## config.mk

```make
export PLATFORM = asap7
export DESIGN_NAME = gsram_seq
export DESIGN_NICKNAME = d
export VERILOG_FILES = /design/src/rtl/gsram_seq.sv
export SDC_FILE = /design/constraint.sdc
export NUM_CORES = 1
export LEC_CHECK = 0
export ABC_AREA = 1
export ABC_CLOCK_PERIOD_IN_PS = 245
export BUFFER_PORTS_ARGS = -buffer_cell BUFx2_ASAP7_75t_R
export CAP_MARGIN = 20
export CORE_MARGIN = 2
export CORE_UTILIZATION = 45
export CORNER = TC
export CTS_BUF_LIST = BUFx4_ASAP7_75t_R
export CTS_CLUSTER_SIZE = 30
export DETAILED_ROUTE_END_ITERATION = 6
export GPL_TIMING_DRIVEN = 0
export PLACE_DENSITY = 0.69
export SKIP_LAST_GASP = 1
export SLEW_MARGIN = 15
export SYNTH_ARGS = -nofsm -noshare
export SYNTH_HDL_FRONTEND = slang
export SYNTH_SLANG_ARGS = --single-unit
```

## constraint.sdc

```tcl
# times in ps, capacitances in fF
create_clock -name clk -period 245 [get_ports clk]
set_input_delay 24.5 -clock clk [delete_from_list [all_inputs] [get_ports clk]]
set_output_delay 24.5 -clock clk [all_outputs]
set_load 0.5 [all_outputs]
```

## src/rtl/gsram_seq.sv

```systemverilog
// gsram_seq: gSRAM address sequencer with write stream intake and skid-buffered read stream.
// Define GSRAM_SEQ_TRANSPOSE_EN for a column-major read sweep (output is the transpose).
module gsram_seq #(
  parameter int ROWS = 10,
  parameter int COLS = 10,
  parameter int AW   = 4,
  parameter int DW   = 16
) (
  input  logic          clk,
  input  logic          rst_n,
  input  logic          start_wr,
  input  logic          start_rd,
  input  logic          in_valid,
  input  logic          in_src,
  output logic          in_ready,
  output logic          g_we,
  output logic [AW-1:0] g_row,
  output logic [AW-1:0] g_col,
  output logic          g_inmuxsel,
  input  logic [DW-1:0] g_rdata,
  output logic          out_valid,
  output logic [DW-1:0] out_data,
  input  logic          out_ready,
  output logic          busy,
  output logic          wr_done,
  output logic          rd_done
);
  typedef enum logic [1:0] {IDLE, WRITE, READ, DRAIN} state_t;
  state_t state, state_nx;
  logic [AW-1:0] row, col, row_nx, col_nx;
  logic [DW-1:0] buf_q [2];
  logic [1:0] cnt;
  logic infl, wp, rp, last, acc, issue, pop;
  assign last       = row == AW'(ROWS-1) && col == AW'(COLS-1);
  assign acc        = state == WRITE && in_valid;
  // one credit per buffer slot, counting the word still in the gSRAM read register
  assign issue      = state == READ && (cnt + {1'b0, infl}) < 2'd2;
  assign pop        = out_valid && out_ready;
  assign in_ready   = state == WRITE;
  assign g_we       = acc;
  assign g_inmuxsel = state == WRITE && in_src;
  assign g_row      = row;
  assign g_col      = col;
  assign busy       = state != IDLE;
  assign out_valid  = cnt != 2'd0;
  assign out_data   = buf_q[rp];
  assign rd_done    = state == DRAIN && !infl && cnt == 2'd1 && out_ready;
  always_comb begin
    state_nx = state;
    row_nx   = row;
    col_nx   = col;
    case (state)
      IDLE: begin
        state_nx = start_wr ? WRITE : start_rd ? READ : IDLE;
        row_nx   = (start_wr || start_rd) ? '0 : row;
        col_nx   = (start_wr || start_rd) ? '0 : col;
      end
      WRITE: if (acc) begin
        if (last) state_nx = IDLE;
        else if (col == AW'(COLS-1)) begin
          col_nx = '0;
          row_nx = row + 1'b1;
        end else col_nx = col + 1'b1;
      end
      READ: if (issue) begin
        if (last) state_nx = DRAIN;
`ifdef GSRAM_SEQ_TRANSPOSE_EN
        else if (row == AW'(ROWS-1)) begin
          row_nx = '0;
          col_nx = col + 1'b1;
        end else row_nx = row + 1'b1;
`else
        else if (col == AW'(COLS-1)) begin
          col_nx = '0;
          row_nx = row + 1'b1;
        end else col_nx = col + 1'b1;
`endif
      end
      DRAIN: state_nx = rd_done ? IDLE : DRAIN;
      default: state_nx = IDLE;
    endcase
  end
  always_ff @(posedge clk or negedge rst_n) begin
    if (!rst_n) begin
      state    <= IDLE;
      row      <= '0;
      col      <= '0;
      infl     <= 1'b0;
      wr_done  <= 1'b0;
      wp       <= 1'b0;
      rp       <= 1'b0;
      cnt      <= '0;
      buf_q[0] <= '0;
      buf_q[1] <= '0;
    end else begin
      state   <= state_nx;
      row     <= row_nx;
      col     <= col_nx;
      infl    <= issue;
      wr_done <= acc && last;
      if (infl) begin
        buf_q[wp] <= g_rdata;
        wp        <= ~wp;
      end
      if (pop) rp <= ~rp;
      cnt <= cnt + {1'b0, infl} - {1'b0, pop};
    end
  end
endmodule

```

# Word level (Yosys, flattened, before mapping)
# Index checks and enable logic that the tools add are counted.
# word_totals
register_bits	48
elab_cells	76
# op_classes
n_addsub	4
magnitude_cmp	4
eq_ne	11
muxes	25
n_bitwise	4
reduce_logical	18
# op_table
op	n
2-to-1 mux 16 bit	4
2-to-1 mux 4 bit	9
bitwise mux 32 bit	1
one-hot mux 4 bit (3 select lines)	2
demux 16 bit (select 1 bit)	1
2-to-1 mux 2 bit	7
logical AND 1 bit	10
adder 4 x 1 -> 4 bit, second input constant	2
equality test 4 bit, second input constant	2
one-hot mux 2 bit (4 select lines)	1
AND reduction 4 bit	2
!= test 2 bit, second input constant	3
equality test 2 x 1 -> 1 bit, second input constant	2
equality test 2 bit, second input constant	2
>= comparator 2 bit, second input constant	2
!= test 2 x 1 -> 1 bit, second input constant	2
NOT 1 -> 2 bit	2
nonzero test 2 bit	2
nonzero test 3 bit	1
adder 2 x 1 -> 2 bit	1
zero test 2 bit	1
less-than comparator 2 x 1 -> 1 bit, second input constant	1
less-than comparator 2 bit, second input constant	1
NOT 1 bit	2
other kinds (3)	3

# Depth between registers and ports, before layout
# Gate-level depths: netlist of the first run.
# depth
ltp_word	6
mapped_depth	8
depth_no_buf	7

# Least setup slack after synthesis of the first run
# OpenSTA, ideal clock, no wires.
# synth_timing
kind	reg-to-reg
startpoint	register state[1]
endpoint	register col[1] (netlist: g_col[1])
arrival_time_ps	230.6
setup_slack_ps	-8.7
path_stages_with_launch	7
n_path_buf	1
period_less_slack_ps	253.7
cell_sequence	DFFASRHQNx1 > BUFx6f > XOR2x2 > INVx4 > OAI21x1 > NOR3x1 > NOR2x1
# synth_between
elab_chain_len	4
word_cells_on_any_way	11
cone_classes	eq/ne (5); mux (1); reduce/logical (5)
# synth_rtl
element	line	text
start, declared	29	state_t state, state_nx;
start signal, assigned	96	state <= state_nx;
equality test 2 bit / equality test 2 x 1 -> 1 bit (equally long branches)	37, 52, 35	
logical AND 1 bit (on tied branches)	37, 35	
!= test 2 bit (no source line) / != test 2 x 1 -> 1 bit (equally long branches)	-	
AND reduction 4 bit (no source line)	-	
end signal, assigned	98	col <= col_nx;
end, declared	30	logic [AW-1:0] row, col, row_nx, col_nx;
# Parallel ways exist; a longest one is shown, timed or not.
# A chain may end at the register's enable or synchronous reset.

# Final worst setup path of the first run
# layout_timing
startpoint	register state[1]
endpoint	output rd_done
# layout_between
elab_chain_len	4
# layout_rtl
element	line	text
equality test 2 bit	47	assign rd_done = state == DRAIN && !infl && cnt == 2'd1 && out_ready;
logical AND 1 bit (3 in series)	47	
end, declared	26	output logic rd_done
# Every way passes these cells.

==> impl_metrics.ini, run 1 <==
[sta]
period_share = 1.06
min_period_ps = 260
finalMaxSlewViolations = 0
rsz0062_at_grt = yes
worstMarginPinSlew_ps = 220
fin_ws_ps = -14.8
slew_headroom = 0.313
hold_violations = 1
max_freq_mhz = 3850
fin_skew_ps = 3.56
holdWs_ps = -1.22
setup_violations = 25

[worst_setup_path]
required_ps = 221
critPathCaptureType = primary output
cp.arrival_ps = 235
path_class = reg2out
r2r_cells = 8
crit_fanout = 3
start_kind = flop

[synth]
synth_cell_types = 25
synthCells = 281
synth_comb_area_leader = simple AND/OR/NAND/NOR gates
ys_seq_area_frac = 0.450
synth_simple_gate_area_frac = 0.244
synth_common_cells = NAND2x1 (52), DFFASRHQNx1 (48), OA21x2 (32), AOI21x1 (24)
synth_seq_cells = 48
synth_top_area_frac = 0.450
yosysWarnings = 1
synth-compound-area-share = 0.219
yosysTopAreaCell = DFFASRHQNx1
synth_xor_area_frac = 0.0278
yosysMostFrequentCell = NAND2x1
async_flop_share = 1.00
avgSynthCellArea_um2 = 0.144
synthesis.area_um2 = 40.4
synth_fa_ha_area_frac = 0
ys.flop_type = DFFASRHQNx1
synth.area.top_cells = DFFASRHQNx1 (45%), NAND2x1 (11%), OA21x2 (8.1%)

[route]
drt_pass1_iterations = 2
drtIter0Drc = 56
wl_per_cell_um = 1.71
final_antenna_net_count = 0
drt-total-wl_um = 870
route.m4.wl_um = 84
wl_m3_um = 418
m2_length_um = 340
post-route-drc-count = 0
vias = 2997
vias_per_cell = 5.88

[cells_and_area]
fin_util = 0.646
antenna_cells = 0
stdcell_area_um2 = 55.7
fillers = 480
layout-drive-gt1-share = 0.464
synthToLayoutAreaGrowth_pct = 37.9
regArea_um2 = 18.2
multiInputGateArea_um2 = 21.0
fin_nets = 464

[pwr]
p_leak_nw = 41.2
worst_ir_drop_vdd_mv = 9.73
p_per_area_nw_per_um2 = 32200

[worst_hold_path]
worstHoldPathType = in2async

[grt]
use_m4 = 0.0197
grt_util_m2 = 0.135
grt_first_pass_wirelength_mm = 1.38
grt_pass1_vias = 2838
m3_usage = 0.112
grt_use_total = 0.0577
busiest_layer = M2
grt-ovfl-total = 0
grt_max_degree = 49

[place]
place_ws_ps = -30.0
dp_hpwl_um = 613
placed_area_um2 = 48.3
io_buffers = 53
gp_congestion = 0.557

[outcome]
violations = negative hold slack, negative setup slack
status = complete, but fails checks

[floorplan]
fp.dieH_um = 13.5
top_level_ports = 54
die_area_um2 = 182
initial_core_util = 0.468
die_w_um = 13.5
num_rows = 34
coreArea_um2 = 86.3

[clock_network]
htreeDepth = 2
clk_pin_slew_ps = 31
cts_tree = built
cts_sinks = 48
cts_buffer_depth = 2
cts_buffers = 5
insertion_delay_ps = 58
clock-root-buffer = BUFx4

[run]
drv_cap = 0
==> through the flow <==
stage | setup TNS, ps | std cells | power (mW)
2_1_floorplan | -50.3 | 328 | 1.24
3_3_place_gp | -398 | 449 | 1.42
3_5_place_dp | -393 | 449 | 1.43
4_1_cts | -191 | 497 | 1.74
5_1_grt | -399 | 510 | 1.87
6_report | -195 | 510 | 1.79
==> registers in the layout (all words and copies together) (netlist names) <==
signal / flops
cnt: 2
g_col: 4
state: 2
rp: 1
wr_done: 1
buf_q: 32
infl: 1
wp: 1
g_row: 4
==> final timing paths <==
path | slack, ps | endpoint | from
setup / recovery | -15 | rd_done | state[1]
hold / removal | -1 | buf_q[22] | rst_n
setup reg to reg | -14 | g_col[3] | state[1]
hold reg to reg | 70 | buf_q[18] | buf_q[18]
max in group asynchronous | 197 | g_col[1] | rst_n
min in group clk | 3 | buf_q[27] | g_rdata[11]
==> where the power goes <==
group	switching [mW]	internal, mW	total (mW)
Sequential	0.102	0.400	0.502
Combinational	0.545	0.619	1.16
Clock	0.0835	0.0440	0.127
Total	0.731	1.06	1.79
==> critical path, stage by stage, from the launching register on <==
cell and delay (ps):
DFFASRHQNx1 65, BUFx6f 25, NOR2x2 13, INVx2 8
OR4x1 37, INVx1 12, BUFx3 17
==> final cells by class <==
type | instances | share of cell area
Clock buffer | 5 | 0.00916
Tap cell | 68 | 0.0356
Buffer | 13 | 0.0251
Sequential cell | 48 | 0.327
Inverter | 25 | 0.0243
Tie cell | 48 | 0.0377
Clock inverter | 3 | 0.00497
Timing Repair Buffer | 106 | 0.160
Multi-Input combinational cell | 194 | 0.377
==> metal layers <==
layer / vias to the layer above / part of all wire
M1: 1170 / -
M2: 1654 / 0.39
M3: 143 / 0.48
M4: 30 / 0.097
M5: 0 / 0.032
M6: 0 / 0
M7: - / 0
==> repair_timing <==
| action | 4_1_cts | 5_1_grt |
|---|---|---|
| hold endpoints to repair | 34 | 12 |
| hold buffers | 19 | 7 |
| resized for setup | 51 | 13 |
| cloned | 1 | 1 |
| setup buffers | 20 | 5 |
| pin swaps | 8 | 12 |
| setup endpoints to repair | 25 | 53 |
==> cells in the final DEF (no fill, tap or decap), drive strengths merged <==
cell / count
AND2: 19
AND3: 3
AO21: 5
AO22: 1
AOI21: 24
BUF: 124
DFFASRHQN: 48
INV: 28
NAND2: 54
NAND3: 3
NOR2: 19
NOR3: 3
OA21: 32
OAI21: 19
OR2: 2
OR3: 2
OR4: 1
TIEHI: 48
XOR2: 7
==> logic make-up (layout without fill, tap and decap cells) <==
group | count (synthesis) | in the layout
AND/OR/NAND/NOR | 106 | 106
AO/OA/AOI/OAI | 81 | 81
flip-flops | 48 | 48
buffers and inverters | 38 | 152
XOR/XNOR | 7 | 7
other | 1 | 48
No activity file was read; power rests on OpenSTA's default activity.
==> inputs of run 2 (changes only) <==
Settings changed: SKIP_LAST_GASP 1 to default.
==> run 2 against run 1 <==
  * The flow still finishes with violations (negative hold slack, negative setup slack)
  * Flip-flop and latch count unchanged
  * Count of clock-buffer cells in the layout is the same
  * Maximum frequency down 0.40%
  * Setup slack lost 1.0 ps
  * Largest cell class unchanged
==> impl_metrics.ini, run 2 (synthesis results as in run 1) <==
[route]
final_antenna_net_count = 0
vias_per_cell = 5.95
post-route-drc-count = 0
route.m4.wl_um = 87
vias = 3017
m2_length_um = 338
routed.top_layer = M5
wl_per_cell_um = 1.72
wl_m3_um = 420
drt_pass1_iterations = 2
drt-total-wl_um = 874
drtIter0Drc = 47

[worst_setup_path]
cp_top_family = flip-flops
cp.arrival_ps = 236
required_ps = 221
crit_fanout = 3
critPathSlowestCell = DFFASRHQNx1
worstSetupPathDepth = 6
r2r_cells = 8
critPathCaptureType = primary output
crit_path_cell_trace = BUFx6f, NOR2x2, INVx2, OR4x1, INVx1, BUFx3
critPathMaxStageDelay_ps = 65
worst-path-buf-inv = 4
path_class = reg2out
start_kind = flop

[run]
drv_cap = 0

[cells_and_area]
fin_util = 0.644
most-common-layout-cells = BUFx2 (67), NAND2x1 (50), DFFASRHQNx1 (48), TIEHIx1 (48), BUFx3 (38)
largest_register_ffs = 32
fin_nets = 461
regMostFlops = buf_q
multiInputGateArea_um2 = 21.1
layout_commonest_cell = BUFx2
antenna_cells = 0
synthToLayoutAreaGrowth_pct = 37.4
stdcell_area_um2 = 55.5
fin_cells = 507
regArea_um2 = 18.2
layout-drive-gt1-share = 0.462
fillers = 480

[outcome]
violations = negative hold slack, negative setup slack
status = complete, but fails checks

[sta]
min_period_ps = 261
slew_headroom = 0.312
hold_violations = 2
period_share = 1.06
fin_ws_ps = -15.8
worstMarginPinSlew_ps = 220
finalMaxSlewViolations = 0
holdWs_ps = -1.28
setup_violations = 25
rsz0062_at_grt = yes
max_freq_mhz = 3830
setup_tns_ps = -191
fin_skew_ps = 3.65

[place]
dp.cells = 449
gp_congestion = 0.557
place_ws_ps = -30.0
dp_hpwl_um = 613
placed_area_um2 = 48.3
io_buffers = 53

[grt]
grt_max_degree = 49
grt_use_total = 0.0579
grt_first_pass_wirelength_mm = 1.38
grt_pass1_vias = 2835
grt-ovfl-total = 0

[floorplan]
initial_core_util = 0.468
coreArea_um2 = 86.3
die_area_um2 = 182
num_rows = 34
top_level_ports = 54
fp.dieH_um = 13.5
die_w_um = 13.5

[clock_network]
insertion_delay_ps = 58
cts_buffers = 5
cts_sinks = 48
clk_pin_slew_ps = 31
clock-root-buffer = BUFx4
cts_tree = built
htreeDepth = 2
cts_buffer_depth = 2

[pwr]
p_per_area_nw_per_um2 = 32100
worst_ir_drop_vdd_mv = 9.07
p_leak_nw = 41.0
power_mw = 1.78

[worst_hold_path]
worstHoldPathType = in2async
run 2: cell types whose count changed in the layout (fill, tap and decap cells not counted):
| cell | delta |
|---|---|
| BUFx6f | -1 |
| AND3x1 | -1 |
| BUFx2 | -2 |
| AND3x4 | +1 |
run 2: report_power, final:
part	total [mW]	switching, mW	internal [mW]
Clock	0.127	0.0833	0.0440
Combinational	1.15	0.544	0.610
Sequential	0.502	0.102	0.400
run 2: timing repair:
action | 4_1_cts | 5_1_grt
hold buffers | 18 | 7
cloned | 1 | 1
endpoints found under the hold margin | 33 | 12
pin swaps | 8 | 11
setup buffers | 20 | 3
endpoints found under the setup margin | 25 | 53
gates resized for setup | 53 | 13
run 2: worst paths after layout:
kind	start	endpoint	slack (ps)
worst min register to register	buf_q[27]	buf_q[27]	70
max in group asynchronous	rst_n	g_col[1]	197
worst max-delay path	state[1]	rd_done	-16
min in group clk	g_rdata[11]	buf_q[27]	3
worst min-delay path	rst_n	buf_q[22]	-1
worst max register to register	state[1]	g_col[3]	-15
run 2: layer usage:
layer / track usage / vias up
M1: - / 1164
M2: 0.136 / 1664
M3: 0.112 / 159
M4: 0.0197 / 30
M5: 0.0152 / 0
M6: 0 / 0
M7: 0 / -
run 2: final cells by class:
type / count / area share
multi-input combinational: 194 / 0.380
sequential: 48 / 0.328
timing repair buffer: 103 / 0.155
tie: 48 / 0.0378
tap: 68 / 0.0357
buffer: 13 / 0.0252
inverter: 25 / 0.0244
clock buffer: 5 / 0.00919
clock inverter: 3 / 0.00499
==> inputs of run 3 (changes only) <==
Settings changed: PLACE_DENSITY 0.69 to 0.7.
==> run 3 against run 2 <==
  * The run ends with negative setup slack unresolved
  * Global-route usage increased by 0.18 points
  * Maximum frequency decreased by 0.39%
  * Routed wire length increased by 0.46%
  * Critical path depth unchanged
  * Clock power about the same
  * Register-to-register slack about the same
  * Hold slack improved by 2.6 ps
  * Core utilization increased by 0.34 points
  * Total power increased by 0.87%
  * Cell area increased by 0.53%
==> impl_metrics.ini, run 3 (synthesis results as in run 1) <==
[outcome]
status = complete, but fails checks
violations = negative setup slack

[clock_network]
cts_buffer_depth = 2
clk_pin_slew_ps = 30
htreeDepth = 2
insertion_delay_ps = 59
cts_tree = built
clock-root-buffer = BUFx4
cts_sinks = 48
cts_buffers = 5

[route]
post-route-drc-count = 0
vias = 2982
drtIter0Drc = 63
drt_pass1_iterations = 3
final_antenna_net_count = 0
wl_m3_um = 436
vias_per_cell = 5.88
route.m4.wl_um = 87
m2_length_um = 317
wl_per_cell_um = 1.73
drt-total-wl_um = 878

[place]
io_buffers = 53
dp_hpwl_um = 618
placed_area_um2 = 48.3
place_ws_ps = -29.5
gp_congestion = 0.546

[sta]
fin_skew_ps = 4.14
period_share = 1.07
slew_headroom = 0.342
max_freq_mhz = 3820
fin_ws_ps = -16.8
min_period_ps = 262
setup_tns_ps = -231
hold_violations = 0
setup_violations = 28
worstMarginPinSlew_ps = 210
finalMaxSlewViolations = 0
holdWs_ps = 1.36
rsz0062_at_grt = yes

[cells_and_area]
fin_nets = 461
stdcell_area_um2 = 55.8
regMostFlops = buf_q
antenna_cells = 0
largest_register_ffs = 32
synthToLayoutAreaGrowth_pct = 38.1
layout_commonest_cell = BUFx2
fillers = 458
layout-drive-gt1-share = 0.467
most-common-layout-cells = BUFx2 (62), NAND2x1 (49), DFFASRHQNx1 (48), TIEHIx1 (48), BUFx3 (42)

[floorplan]
coreArea_um2 = 86.3
top_level_ports = 54
die_area_um2 = 182
num_rows = 34
initial_core_util = 0.468
die_w_um = 13.5
fp.dieH_um = 13.5

[grt]
grt_use_total = 0.0597
grt-ovfl-total = 0
grt_pass1_vias = 2889
grt_max_degree = 49
grt_first_pass_wirelength_mm = 1.42

[worst_setup_path]
critPathCaptureType = primary output
cp_top_family = flip-flops
worst-path-buf-inv = 4
start_kind = flop
path_class = reg2out
cp.arrival_ps = 237
required_ps = 221
crit_fanout = 3
critPathSlowestCell = DFFASRHQNx1
critPathMaxStageDelay_ps = 65
crit_path_cell_trace = BUFx6f, NOR2x2, INVx2, OR4x1, INVx1, BUFx3

[pwr]
p_leak_nw = 41.4
worst_ir_drop_vdd_mv = 8.79
p_per_area_nw_per_um2 = 32200

[run]
drv_cap = 0

[worst_hold_path]
worstHoldPathType = in2async
run 3: changes by cell type in the layout (fill, tap and decap cells not counted), moves of 2 or more:
cell / change
BUFx3: +4
BUFx2: -5
INVx2: -2
BUFx6f: +2
INVx3: +3
run 3: final cells by class:
class                   count  area (um2)  share of cell area
flip-flops and latches     48        18.2               0.326
clock buffers               5       0.510             0.00914
multi-input cells         194        21.3               0.382
well taps                  68        1.98              0.0355
plain buffers              13        1.25              0.0225
repair buffers            103        8.78               0.157
clock inverters             3       0.277             0.00496
inverters                  25        1.37              0.0246
tie cells                  48        2.10              0.0376
run 3: metal layers:
layer | up-vias | global-route usage | part of all wire
M1 | 1163 | - | -
M2 | 1631 | 0.128 | 0.36
M3 | 156 | 0.122 | 0.50
M4 | 32 | 0.0212 | 0.099
M5 | 0 | 0.0188 | 0.042
M6 | 0 | 0 | 0
M7 | - | 0 | 0
run 3: per-stage QoR:
stage	power, mW	util	std cells
3_5_place_dp	1.43	0.560	449
2_1_floorplan	1.24	-	328
4_1_cts	1.78	0.635	497
6_report	1.80	0.647	507
5_1_grt	1.87	0.647	507
3_3_place_gp	1.42	0.560	449
run 3: repair_timing:
item                                   in CTS  in global routing
hold buffers                               18                  6
gates resized for setup                    65                  8
setup buffers                              21                  4
endpoints found under the hold margin      33                  9
setup endpoints to repair                  26                 38
pin swaps                                  12                  6
cloned                                      1                  0
run 3: final timing paths:
| check | end | slack [ps] | from | cells past startpoint |
|---|---|---|---|---|
| max in group asynchronous | cnt[1] | 201 | rst_n | 1 |
| min in group clk | buf_q[27] | 3 | g_rdata[11] | 3 |
| worst min register to register | buf_q[22] | 71 | buf_q[22] | 2 |
| worst min-delay path | buf_q[7] | 1 | rst_n | 1 |
| worst max register to register | g_col[3] | -15 | state[1] | 8 |
| worst max-delay path | rd_done | -17 | state[0] | 6 |
run 3: power breakdown:
part	internal, mW	switching [mW]
sequential	0.400	0.102
combinational	0.617	0.555
clock	0.0439	0.0818
total	1.06	0.739
